### src/rtl/adder_share_arb.sv
// Round-robin front end that time-shares one external prefix adder between an
// ALU requester (port 0) and an address-generation requester (port 1).
module adder_share_arb #(
  parameter int WIDTH = 32
) (
  input  logic             clk,
  input  logic             rst_n,
  input  logic [1:0]       req_valid,
  output logic [1:0]       req_ready,
  input  logic [WIDTH-1:0] req0_a,
  input  logic [WIDTH-1:0] req0_b,
  input  logic             req0_sub,
  input  logic [WIDTH-1:0] req1_a,
  input  logic [WIDTH-1:0] req1_b,
  input  logic             req1_sub,
  output logic [WIDTH-1:0] add_a,
  output logic [WIDTH-1:0] add_b,
  output logic             add_cin,
  input  logic [WIDTH-1:0] add_sum,
  input  logic             add_cout,
  output logic [1:0]       resp_valid,
  input  logic [1:0]       resp_ready,
  output logic [WIDTH-1:0] resp_sum,
  output logic             resp_cout,
  output logic             resp_ovf,
  output logic             busy
);

  typedef enum logic [1:0] {
    IDLE = 2'd0,
    CALC = 2'd1,
    RESP = 2'd2
  } state_t;

  state_t           state_reg;
  logic             ptr_reg;
  logic             owner_reg;
  logic             sub_reg;
  logic [WIDTH-1:0] a_reg;
  logic [WIDTH-1:0] b_reg;
  logic [1:0]       grant;
  logic             in_calc;

  // Grant is only offered in IDLE and never while reset is held.
  always_comb begin
    grant = 2'b00;
    if (rst_n && state_reg == IDLE) begin
      case (req_valid)
        2'b01:   grant = 2'b01;
        2'b10:   grant = 2'b10;
        2'b11:   grant = ptr_reg ? 2'b10 : 2'b01;
        default: grant = 2'b00;
      endcase
    end
  end

  assign req_ready = grant;
  assign busy      = (state_reg != IDLE);
  assign in_calc   = (state_reg == CALC);

  // Operands are forced to zero outside CALC so the shared tree stays quiet.
  assign add_a   = in_calc ? a_reg : '0;
  assign add_b   = in_calc ? (sub_reg ? ~b_reg : b_reg) : '0;
  assign add_cin = in_calc & sub_reg;

  for (genvar gi = 0; gi < 2; gi++) begin : g_resp_valid
    assign resp_valid[gi] = (state_reg == RESP) && (owner_reg == 1'(gi));
  end

  always_ff @(posedge clk) begin
    if (!rst_n) begin
      state_reg <= IDLE;
      ptr_reg   <= 1'b0;
      owner_reg <= 1'b0;
      sub_reg   <= 1'b0;
      a_reg     <= '0;
      b_reg     <= '0;
      resp_sum  <= '0;
      resp_cout <= 1'b0;
      resp_ovf  <= 1'b0;
    end else begin
      case (state_reg)
        IDLE: begin
          if (|grant) begin
            owner_reg <= grant[1];
            a_reg     <= grant[1] ? req1_a   : req0_a;
            b_reg     <= grant[1] ? req1_b   : req0_b;
            sub_reg   <= grant[1] ? req1_sub : req0_sub;
            state_reg <= CALC;
          end
        end
        CALC: begin
          resp_sum  <= add_sum;
          resp_cout <= add_cout;
          resp_ovf  <= (add_a[WIDTH-1] == add_b[WIDTH-1]) &&
                       (add_sum[WIDTH-1] != add_a[WIDTH-1]);
          state_reg <= RESP;
        end
        RESP: begin
          // Pointer moves only on completion so contention alternates strictly.
          if (resp_ready[owner_reg]) begin
            ptr_reg   <= ~owner_reg;
            state_reg <= IDLE;
          end
        end
        default: state_reg <= IDLE;
      endcase
    end
  end

endmodule
### config.mk
export PLATFORM = asap7
export DESIGN_NAME = adder_share_arb
export DESIGN_NICKNAME = d
export VERILOG_FILES = /design/src/rtl/adder_share_arb.sv
export SDC_FILE = /design/constraint.sdc
export NUM_CORES = 1
export LEC_CHECK = 0
export BUFFER_PORTS_ARGS = -buffer_cell BUFx4_ASAP7_75t_R
export CORE_ASPECT_RATIO = 0.5
export CORE_MARGIN = 3
export CORE_UTILIZATION = 38
export CORNER = BC
export CTS_CLUSTER_DIAMETER = 40
export DETAILED_ROUTE_END_ITERATION = 8
export PLACE_DENSITY = 0.66
export SYNTH_ARGS = -nofsm -noshare
export SYNTH_HDL_FRONTEND = slang
export SYNTH_SLANG_ARGS = --single-unit
### constraint.sdc
# times in ps, capacitances in fF
create_clock -name clk -period 370 [get_ports clk]
set_input_delay 92.5 -clock clk [delete_from_list [all_inputs] [get_ports clk]]
set_output_delay 92.5 -clock clk [all_outputs]
set_load 2 [all_outputs]
==> impl_summary.log, run 1 <==
INFO  metric gp_congestion = 0.553
INFO  metric clockBufferDepth = 2
INFO  metric worst_skew_pair.late_latency = 51 ps
INFO  metric core.rowCount = 37
INFO  metric die_area = 439 µm²
INFO  metric power_leakage = 75.9 nW
INFO  metric clock_power_share = 0.251
INFO  metric dr.first_iter.drc_count = 180
INFO  metric hold_violations = 0
INFO  metric crit_arrival = 242 ps
INFO  metric first_pass_grt_wire_length = 3.96 mm
INFO  metric place_hpwl = 2.15 mm
INFO  metric min_delay_path_depth = 2
INFO  metric via_count = 6862
INFO  metric mostFrequentLayoutCell = BUFx4_ASAP7_75t_R
INFO  metric global_route.overflow_total = 0
INFO  metric nFillCells = 1103
INFO  metric grt_max_degree = 78
INFO  metric postCtsSetupRepairBufs = 0
INFO  metric cts-hold-fix-buffers = 0
INFO  metric initial_utilization = 0.396
INFO  metric worst_pin_slew = 211 ps
INFO  metric fmax = 2990 MHz
INFO  metric post_synthesis_area_per_instance = 0.124 µm²
INFO  metric critPathKind = flop to primary output
INFO  metric yosys-top-cells-area = DFFHQNx1_ASAP7_75t_R (37%), OA211x2_ASAP7_75t_R (14%), AND2x2_ASAP7_75t_R (7.5%), NAND2x1_ASAP7_75t_R (7.2%), AO21x1_ASAP7_75t_R (6.9%)
INFO  metric floorplan.io_pins = 273
INFO  metric vias_in_the_first_global_route = 6522
INFO  metric setup_total_negative_slack = 0 ps
INFO  metric fraction_of_power_spent_switching_nets = 0.281
INFO  metric power.internal = 0.000896 W
INFO  metric routed_wire_length_per_instance = 2.91 µm
INFO  metric clkTransAtPathRegs = 23 ps
INFO  metric mostFrequentLayoutCells = BUFx4_ASAP7_75t_R (281), DFFHQNx1_ASAP7_75t_R (103), OA211x2_ASAP7_75t_R (100)
INFO  metric clock-sinks = 103
INFO  metric hold_path_class = flop to flop
INFO  metric layout_nets = 1060
INFO  metric mappedNetlistArea = 82.0 µm²
INFO  metric layout-drive-gt1-share = 0.568
INFO  metric endpoint_kind = primary output
INFO  metric layout-area-overhead-vs-synth = 34.4%
INFO  metric timing.slew.headroom = 0.342
INFO  metric power_per_cell_area = 11300 mW/mm²
INFO  metric power_frac_comb = 0.340
INFO  metric sw_pwr = 0.000350 W
INFO  metric antenna_cells = 0
INFO  metric sequential_power_share = 0.409
INFO  metric fin_util = 0.532
INFO  metric timing.critical_path.max_delay_family = buffers and inverters
INFO  metric antenna_left = 0
INFO  metric required = 278 ps
INFO  metric critical_path_depth_in_cells = 4
INFO  metric groute.usage.overall = 0.0751
INFO  metric regToRegStartpoint = state_reg[0]
INFO  metric fin_worst_skew = 3.36 ps
INFO  metric drtPass1Iterations = 4
INFO  metric mapped_cells = 659
INFO  metric slowest_delay = 62 ps
INFO  metric synth.ff_latch_count = 103
INFO  metric timing.reg2reg.setup_slack = 76 ps
INFO  metric port-buffer-count = 272
INFO  metric synth_top_area_frac = 0.366
INFO  metric die_width = 26.8 µm
INFO  metric final_cell_count_no_fill = 970
INFO  metric grt_setup_unrepaired = no
INFO  metric synth_cell_type_count = 21
INFO  metric floorplan.core_area = 207 µm²
INFO  metric cp-start-kind = flop
INFO  metric critical_path_buf_inv_count = 2
INFO  metric min_period_over_period = 0.904
INFO  metric max_stage_delay_cell_worst_path = DFFHQNx1_ASAP7_75t_R
INFO  metric routed_via_density = 7.07
INFO  metric postCtsResizedCells = 0
INFO  metric total_of_warnings_raised_by_yosys = 1
INFO  metric ff2ff_path_depth = 6
INFO  metric number_of_cells_in_the_design_after_placement = 954
INFO  metric setup.worst_path.start = state_reg[1]
INFO  metric sequential_to_total_area_share_from_yosys_stat = 0.366
INFO  metric worst_hold_startpoint = resp_sum[14]
INFO  metric cts-htree-levels = 3
INFO  metric numCtsBuffers = 9
INFO  metric vdd_drop_max = 0.00407 V
INFO  metric die_h = 16.4 µm
INFO  metric drt_drc_violations_left = 0
INFO  metric run_status = completed
INFO  metric synth.largest_area_cell = DFFHQNx1_ASAP7_75t_R
INFO  metric path_cells = NAND2x1 > BUFx3 > NOR2x1 > BUFx4
INFO  metric synthesis.nets = 828
INFO  metric worstPathMaxFanout = 33
INFO  metric number_of_slew_limit_violations_in_the_final_report = 0
INFO  metric cts.root.buffer_cell = BUFx4_ASAP7_75t_R
INFO  metric drt_wl_total = 2.82 mm
INFO  metric final_setup_vio_count = 0
INFO  metric drv.max_cap_violation_count = 0
INFO  metric clock_tree_from_tritoncts = built
INFO  metric finalWorstPathRequiredPeriod = 335 ps
==> tightest hold or removal path: cells and delay by family, from the launching register on <==
family                 cells  cell delay [ps]
DFF                        1               37
AOI/OAI and AO/OA          1               21
buffers and inverters      1                7
==> synthesized netlist by cell type (all sizes together) <==
cell type	number
OAI21	2
NAND3	1
OR3	34
DFFHQN	103
OA21	5
AND3	36
NOR2	34
BUF	64
INV	44
XOR2	31
AO21	65
AOI21	1
OA211	100
AND2	70
AO221	1
NAND2	67
XNOR2	1
==> cells by family (layout without fill, tap and decap cells) <==
logic type	count (synthesis)	count (layout)	share of synthesized area
and+or+nand+nor	242	242	0.259
AOI/OAI and AO/OA	174	174	0.224
buffers and inverters	108	345	0.0879
DFF	103	103	0.366
xor gates and xnor gates	32	32	0.0626
==> per-layer routing <==
| metal | part of all wire | GRT usage | wire, µm |
|---|---|---|---|
| M7 | 0 | 0 | 0 |
| M6 | 0 | 0 | 0 |
| M5 | 0.19 | 0.0839 | 547 |
| M4 | 0.11 | 0.0404 | 297 |
| M3 | 0.43 | 0.137 | 1210 |
| M2 | 0.27 | 0.116 | 766 |
==> per-stage QoR <==
step / power [W] / setup slack, ps / area, µm² / hold slack (ps)
floorplan: 0.000810 / 97.5 / 82.0 / 51.3
global placement: 0.000945 / 70.0 / 108 / 51.0
detailed placement: 0.000947 / 70.9 / 108 / 51.1
CTS: 0.00125 / 40.0 / 110 / 52.1
global route: 0.00128 / 23.3 / 110 / 53.0
finish: 0.00125 / 35.4 / 110 / 51.9
==> worst paths after layout <==
| path | end |
|---|---|
| setup / recovery | add_a[1] |
| hold / removal | resp_sum[14] |
| setup reg to reg | a_reg[7] |
| hold reg to reg | resp_sum[14] |
==> power by group through the flow <==
stage          Clock, W  Combinational (W)  Sequential, W
4_1_cts        0.000318           0.000422       0.000509
3_3_place_gp          0           0.000420       0.000526
2_1_floorplan         0           0.000287       0.000523
3_5_place_dp          0           0.000421       0.000526
5_1_grt        0.000329           0.000439       0.000512
6_report       0.000313           0.000424       0.000509
==> cell type report <==
| type | instances | area, µm² | share of cell area |
|---|---|---|---|
| clock inverter | 4 | 0.350 | 0.00318 |
| inverter | 44 | 1.94 | 0.0176 |
| multi-input combinational | 448 | 44.7 | 0.406 |
| tap | 74 | 2.16 | 0.0196 |
| timing repair buffer | 285 | 29.0 | 0.263 |
| sequential | 103 | 30.0 | 0.273 |
| clock buffer | 12 | 2.03 | 0.0184 |
Note: power is estimated with default switching activity, not from simulation.
==> run 2: changes to the inputs <==
CORE_UTILIZATION = 54   (was 38)
PLACE_DENSITY = 0.88   (was 0.66)
==> impl_summary.log, run 2 (same netlist as run 1, synthesis figures left out) <==
INFO  metric layout-drive-gt1-share = 0.568 (unchanged)
INFO  metric postCtsResizedCells = 0 (unchanged)
INFO  metric finalWorstSetupSlack = 57.6 ps (+22.2 ps)
INFO  metric worst_skew_pair.late_latency = 50 ps (-2 ps)
INFO  metric run_status = completed
INFO  metric post_dp_cell_area = 108 µm² (-0.27%)
INFO  metric via_count = 6817 (-0.66%)
INFO  metric routed_via_density = 7.12 (+0.59%)
INFO  metric mostFrequentLayoutCell = BUFx4_ASAP7_75t_R
INFO  metric vdd_drop_max = 0.00402 V (-1.3%)
INFO  metric dr_wl_m3 = 1.06 mm (-13%)
INFO  metric drv.max_cap_violation_count = 0 (unchanged)
INFO  metric setup_total_negative_slack = 0 ps (unchanged)
INFO  metric layout_nets = 1060 (unchanged)
INFO  metric layout.area.seq = 30.0 µm² (unchanged)
INFO  metric route.m4.wl = 345 µm (+16%)
INFO  metric m2Wirelength = 743 µm (-3.0%)
INFO  metric groute.usage.overall = 0.0875 (+0.0124)
INFO  metric postCtsSetupRepairBufs = 0 (unchanged)
INFO  metric power = 0.00124 W (-0.77%)
INFO  metric die_area = 345 µm² (-21%)
INFO  metric vias_in_the_first_global_route = 6480 (-0.64%)
INFO  metric clockBufferDepth = 2 (unchanged)
INFO  metric drtPass1Iterations = 4 (unchanged)
INFO  metric port-buffer-count = 272 (unchanged)
INFO  metric worst_pin_slew = 151 ps (-59.1 ps)
INFO  metric crit_arrival = 220 ps (-22 ps)
INFO  metric mostFrequentLayoutCells = BUFx4_ASAP7_75t_R (281), DFFHQNx1_ASAP7_75t_R (103), OA211x2_ASAP7_75t_R (100)
INFO  metric global_route.overflow_total = 0 (unchanged)
INFO  metric numCtsBuffers = 9 (unchanged)
INFO  metric antenna_cells = 0 (unchanged)
INFO  metric cp-start-kind = flop
INFO  metric area_of_the_multi_input_gates = 44.7 µm² (unchanged)
INFO  metric core.rowCount = 31 (-16%)
INFO  metric antenna_left = 0 (unchanged)
INFO  metric critPathKind = flop to primary output
INFO  metric required = 278 ps (about the same)
INFO  metric initial_utilization = 0.563 (+0.168)
INFO  metric layout-area-overhead-vs-synth = 34.4% (about the same)
INFO  metric nFillCells = 772 (-30%)
INFO  metric timing.slew.headroom = 0.527 (+0.185)
INFO  metric hold_violations = 0 (unchanged)
INFO  metric power_leakage = 76.0 nW (+0.16%)
INFO  metric routed_wire_length_per_instance = 2.71 µm (-6.9%)
INFO  metric clock-sinks = 103 (unchanged)
INFO  metric drt_wl_total = 2.59 mm (-8.0%)
INFO  metric gp_congestion = 0.572 (+3.4%)
INFO  metric setup.worst_path.start = state_reg[0]
INFO  metric grt_max_degree = 67 (-14%)
INFO  metric dr.first_iter.drc_count = 192 (+6.7%)
INFO  metric number_of_slew_limit_violations_in_the_final_report = 0 (unchanged)
INFO  metric floorplan.core_area = 146 µm² (-30%)
INFO  metric floorplan.io_pins = 273 (unchanged)
INFO  metric fmax = 3200 MHz (+7.1%)
INFO  metric pre_cts_slack = 69.2 ps (-1.65 ps)
INFO  metric finalWorstPathRequiredPeriod = 312 ps (-22.2 ps)
INFO  metric grt_setup_unrepaired = no
INFO  metric cts-htree-levels = 3 (unchanged)
INFO  metric place_hpwl = 2.05 mm (-4.7%)
INFO  metric cts.root.buffer_cell = BUFx4_ASAP7_75t_R
INFO  metric die_h = 14.7 µm (-10%)
INFO  metric endpoint_kind = primary output
INFO  metric die_width = 23.4 µm (-13%)
INFO  metric worst_hold_startpoint = resp_sum[5]
INFO  metric first_pass_grt_wire_length = 3.72 mm (-6.1%)
INFO  metric drt_drc_violations_left = 0 (unchanged)
INFO  metric worstPathMaxFanout = 34 (+3.0%)
INFO  metric clkTransAtPathRegs = 23 ps (about the same)
INFO  metric hold_path_class = flop to flop
INFO  metric cts-hold-fix-buffers = 0 (unchanged)
INFO  metric regToRegStartpoint = state_reg[0]
INFO  metric fin_worst_skew = 3.03 ps (-0.330 ps)
INFO  metric finalInstanceArea = 110 µm² (about the same)
INFO  metric final_setup_vio_count = 0 (unchanged)
INFO  metric clock_tree_from_tritoncts = built
INFO  metric power_per_cell_area = 11200 mW/mm² (-0.71%)
INFO  metric min_period_over_period = 0.844 (-0.0601)
[run 2: metrics by stage]
step	util	cells	hold WS (ps)
after global routing	0.757	958	53.2
after floorplan	-	659	51.3
after detailed placement	0.739	942	51.1
after global placement	0.739	942	51.1
final	0.757	958	52.0
after CTS	0.757	958	52.1
[run 2: critical path: stages, from the launching register on]
cell and delay, ps:
DFFHQNx1_ASAP7_75t_R 42, INVx1_ASAP7_75t_R 11, NAND2x1_ASAP7_75t_R 10, BUFx3_ASAP7_75t_R 39
NOR2x1_ASAP7_75t_R 17, BUFx4_ASAP7_75t_R 25
[run 2: per-layer routing]
| metal | share of wire | vias to the layer above | global-route usage |
|---|---|---|---|
| M4 | 0.13 | 225 | 0.0604 |
| M2 | 0.29 | 3423 | 0.139 |
| M7 | 0 | - | 0 |
| M6 | 0 | 0 | 0 |
| M5 | 0.17 | 2 | 0.0843 |
| M3 | 0.41 | 484 | 0.155 |
| M1 | - | 2683 | - |
[run 2: where the power goes]
group / leakage (nW) / switching (W) / internal (W)
Sequential: 16.7 / 0.0000285 / 0.000480
Clock: 2.11 / 0.000153 / 0.000159
Combinational: 57.2 / 0.000163 / 0.000253
[run 2: worst paths after layout]
kind         slack [ps]  cells after the start     endpoint
min reg2reg          52                      2  resp_sum[5]
min                  52                      2  resp_sum[5]
max                  58                      5     add_a[3]
max reg2reg         112                      7    b_reg[20]
[run 2: cell type report]
type,instances,share of cell area
flip-flops and latches,103,0.273
well taps,62,0.0164
inverters,44,0.0176
clock buffers,13,0.0191
multi-input cells,448,0.406
clock inverters,3,0.00463
repair buffers,285,0.263
==> run 3: changes to the inputs <==
CORE_UTILIZATION = 45   (was 54)
PLACE_DENSITY = 0.79   (was 0.88)
clock period = 270 ps   (was 370 ps; I/O delays follow)
==> impl_summary.log, run 3 (same netlist as run 1, synthesis figures left out) <==
INFO  metric run_status = completed
INFO  metric layout-area-overhead-vs-synth = 36.5%
INFO  metric crit_arrival = 200 ps (-19 ps)
INFO  metric initial_utilization = 0.468 (-0.0948)
INFO  metric cts-hold-fix-buffers = 0 (unchanged)
INFO  metric antenna_cells = 0 (unchanged)
INFO  metric floorplan.core_area = 175 µm² (+20%)
INFO  metric routed_via_density = 7.21 (+1.3%)
INFO  metric cts-htree-levels = 3 (unchanged)
INFO  metric first_pass_grt_wire_length = 3.91 mm (+5.0%)
INFO  metric critPathKind = flop to primary output
INFO  metric drt_wl_total = 2.70 mm (+4.1%)
INFO  metric die_h = 15.5 µm (+5.6%)
INFO  metric global_route.overflow_total = 0 (unchanged)
INFO  metric grt_max_degree = 73 (+9.0%)
INFO  metric port-buffer-count = 272 (unchanged)
INFO  metric required = 203 ps (-75 ps)
INFO  metric timing.slew.headroom = 0.479 (-0.0479)
INFO  metric dr.first_iter.drc_count = 139 (-28%)
INFO  metric setup_total_negative_slack = 0 ps (unchanged)
INFO  metric hold_path_class = input pin to flop
INFO  metric worstPathMaxFanout = 17 (-50%)
INFO  metric groute.usage.overall = 0.0800 (-0.00746)
INFO  metric worst_pin_slew = 167 ps (+15.3 ps)
INFO  metric hold_violations = 0 (unchanged)
INFO  metric final_setup_vio_count = 0 (unchanged)
INFO  metric cp-start-kind = flop
INFO  metric number_of_slew_limit_violations_in_the_final_report = 0 (unchanged)
INFO  metric timing.reg2reg.setup_slack = 27 ps (-85 ps)
INFO  metric drv.max_cap_violation_count = 0 (unchanged)
INFO  metric endpoint_kind = primary output
INFO  metric vias_in_the_first_global_route = 6572 (+1.4%)
INFO  metric antenna_left = 0 (unchanged)
INFO  metric power_per_cell_area = 14900 mW/mm² (+33%)
INFO  metric die_width = 25.1 µm (+7.1%)
INFO  metric floorplan.io_pins = 273 (unchanged)
INFO  metric mostFrequentLayoutCells = BUFx4_ASAP7_75t_R (282), DFFHQNx1_ASAP7_75t_R (101), OA211x2_ASAP7_75t_R (100)
INFO  metric die_area = 390 µm² (+13%)
INFO  metric grt_setup_unrepaired = no
INFO  metric fmax = 3730 MHz
INFO  metric core.rowCount = 34 (+9.7%)
INFO  metric cts.root.buffer_cell = BUFx4_ASAP7_75t_R
INFO  metric drtPass1Iterations = 4 (unchanged)
INFO  metric finalWorstPathRequiredPeriod = 268 ps
INFO  metric via_count = 7001 (+2.7%)
INFO  metric layout-drive-gt1-share = 0.584 (+0.0155)
INFO  metric drt_drc_violations_left = 0 (unchanged)
INFO  metric clockBufferDepth = 2 (unchanged)
INFO  metric mostFrequentLayoutCell = BUFx4_ASAP7_75t_R
INFO  metric clock-sinks = 103 (unchanged)
INFO  metric worst_skew_pair.late_latency = 52 ps (+2 ps)
INFO  metric power_leakage = 77.6 nW (+2.1%)
INFO  metric numCtsBuffers = 9 (unchanged)
INFO  metric vdd_drop_max = 0.00507 V (+26%)
INFO  metric fin_util = 0.639 (-0.118)
INFO  metric fin_worst_skew = 4.54 ps (+1.50 ps)
INFO  metric clock_tree_from_tritoncts = built
INFO  metric routed_wire_length_per_instance = 2.78 µm (+2.7%)
INFO  metric place_hpwl = 2.10 mm (+2.8%)
INFO  metric clkTransAtPathRegs = 25 ps (+2 ps)
INFO  metric layout_nets = 1067 (+0.66%)
INFO  metric gp_congestion = 0.551 (-3.8%)
INFO  metric min_period_over_period = 0.992
[run 3: layout make-up]
cell class / instances / area, µm²
inverter: 44 / 1.95
clock inverter: 5 / 0.962
clock buffer: 11 / 1.47
fill: 960 / 63.1
tap: 68 / 1.98
sequential: 103 / 30.1
multi-input combinational: 448 / 45.2
timing repair buffer: 292 / 30.2
[run 3: routing by layer]
layer	GRT usage	routed length [µm]	vias to the layer above
M7	0	0	-
M6	0	0	0
M5	0.0764	460	2
M4	0.0454	288	232
M3	0.146	1170	435
M2	0.131	784	3635
M1	-	-	2697
[run 3: path summary, 6_finish.rpt]
| kind | start | depth (start not counted) | to |
|---|---|---|---|
| min | resp_ready[1] | 3 | ptr_reg |
| max reg2reg | state_reg[1] | 6 | b_reg[27] |
| min reg2reg | resp_sum[13] | 2 | resp_sum[13] |
| max | state_reg[0] | 5 | add_a[2] |
[run 3: timing repair]
item,4_1_cts,5_1_grt
resized for setup,5,13
gates cloned,0,1
pin swaps,0,1
setup buffers,3,0
setup endpoints to repair,65,39
[run 3: per-stage QoR]
stage | hold slack, ps | cell area [µm²] | std cells | power, W | worst slack (ps)
after floorplan | 51.3 | 82.0 | 659 | 0.00111 | 47.5
after global placement | 51.0 | 108 | 951 | 0.00129 | 31.2
after detailed placement | 51.1 | 108 | 951 | 0.00130 | 30.2
after CTS | 40.0 | 111 | 970 | 0.00167 | 4.02
after global routing | 39.2 | 112 | 971 | 0.00171 | 0.878
final | 42.1 | 112 | 971 | 0.00167 | 2.07
[run 3: worst max-delay path, cell delays in order, from the launching register on]
cell	delay, ps
DFFHQNx2_ASAP7_75t_R	47
INVx2_ASAP7_75t_R	8
NAND2x1_ASAP7_75t_R	13
BUFx12_ASAP7_75t_R	22
NOR2x1_ASAP7_75t_R	13
BUFx4_ASAP7_75t_R	22
[run 3: power breakdown]
part | internal [W] | switching [W] | total (W) | leakage [nW]
Clock | 0.000156 | 0.000224 | 0.000380 | 1.67
Sequential | 0.000659 | 0.0000414 | 0.000700 | 16.8
Combinational | 0.000361 | 0.000229 | 0.000589 | 59.2
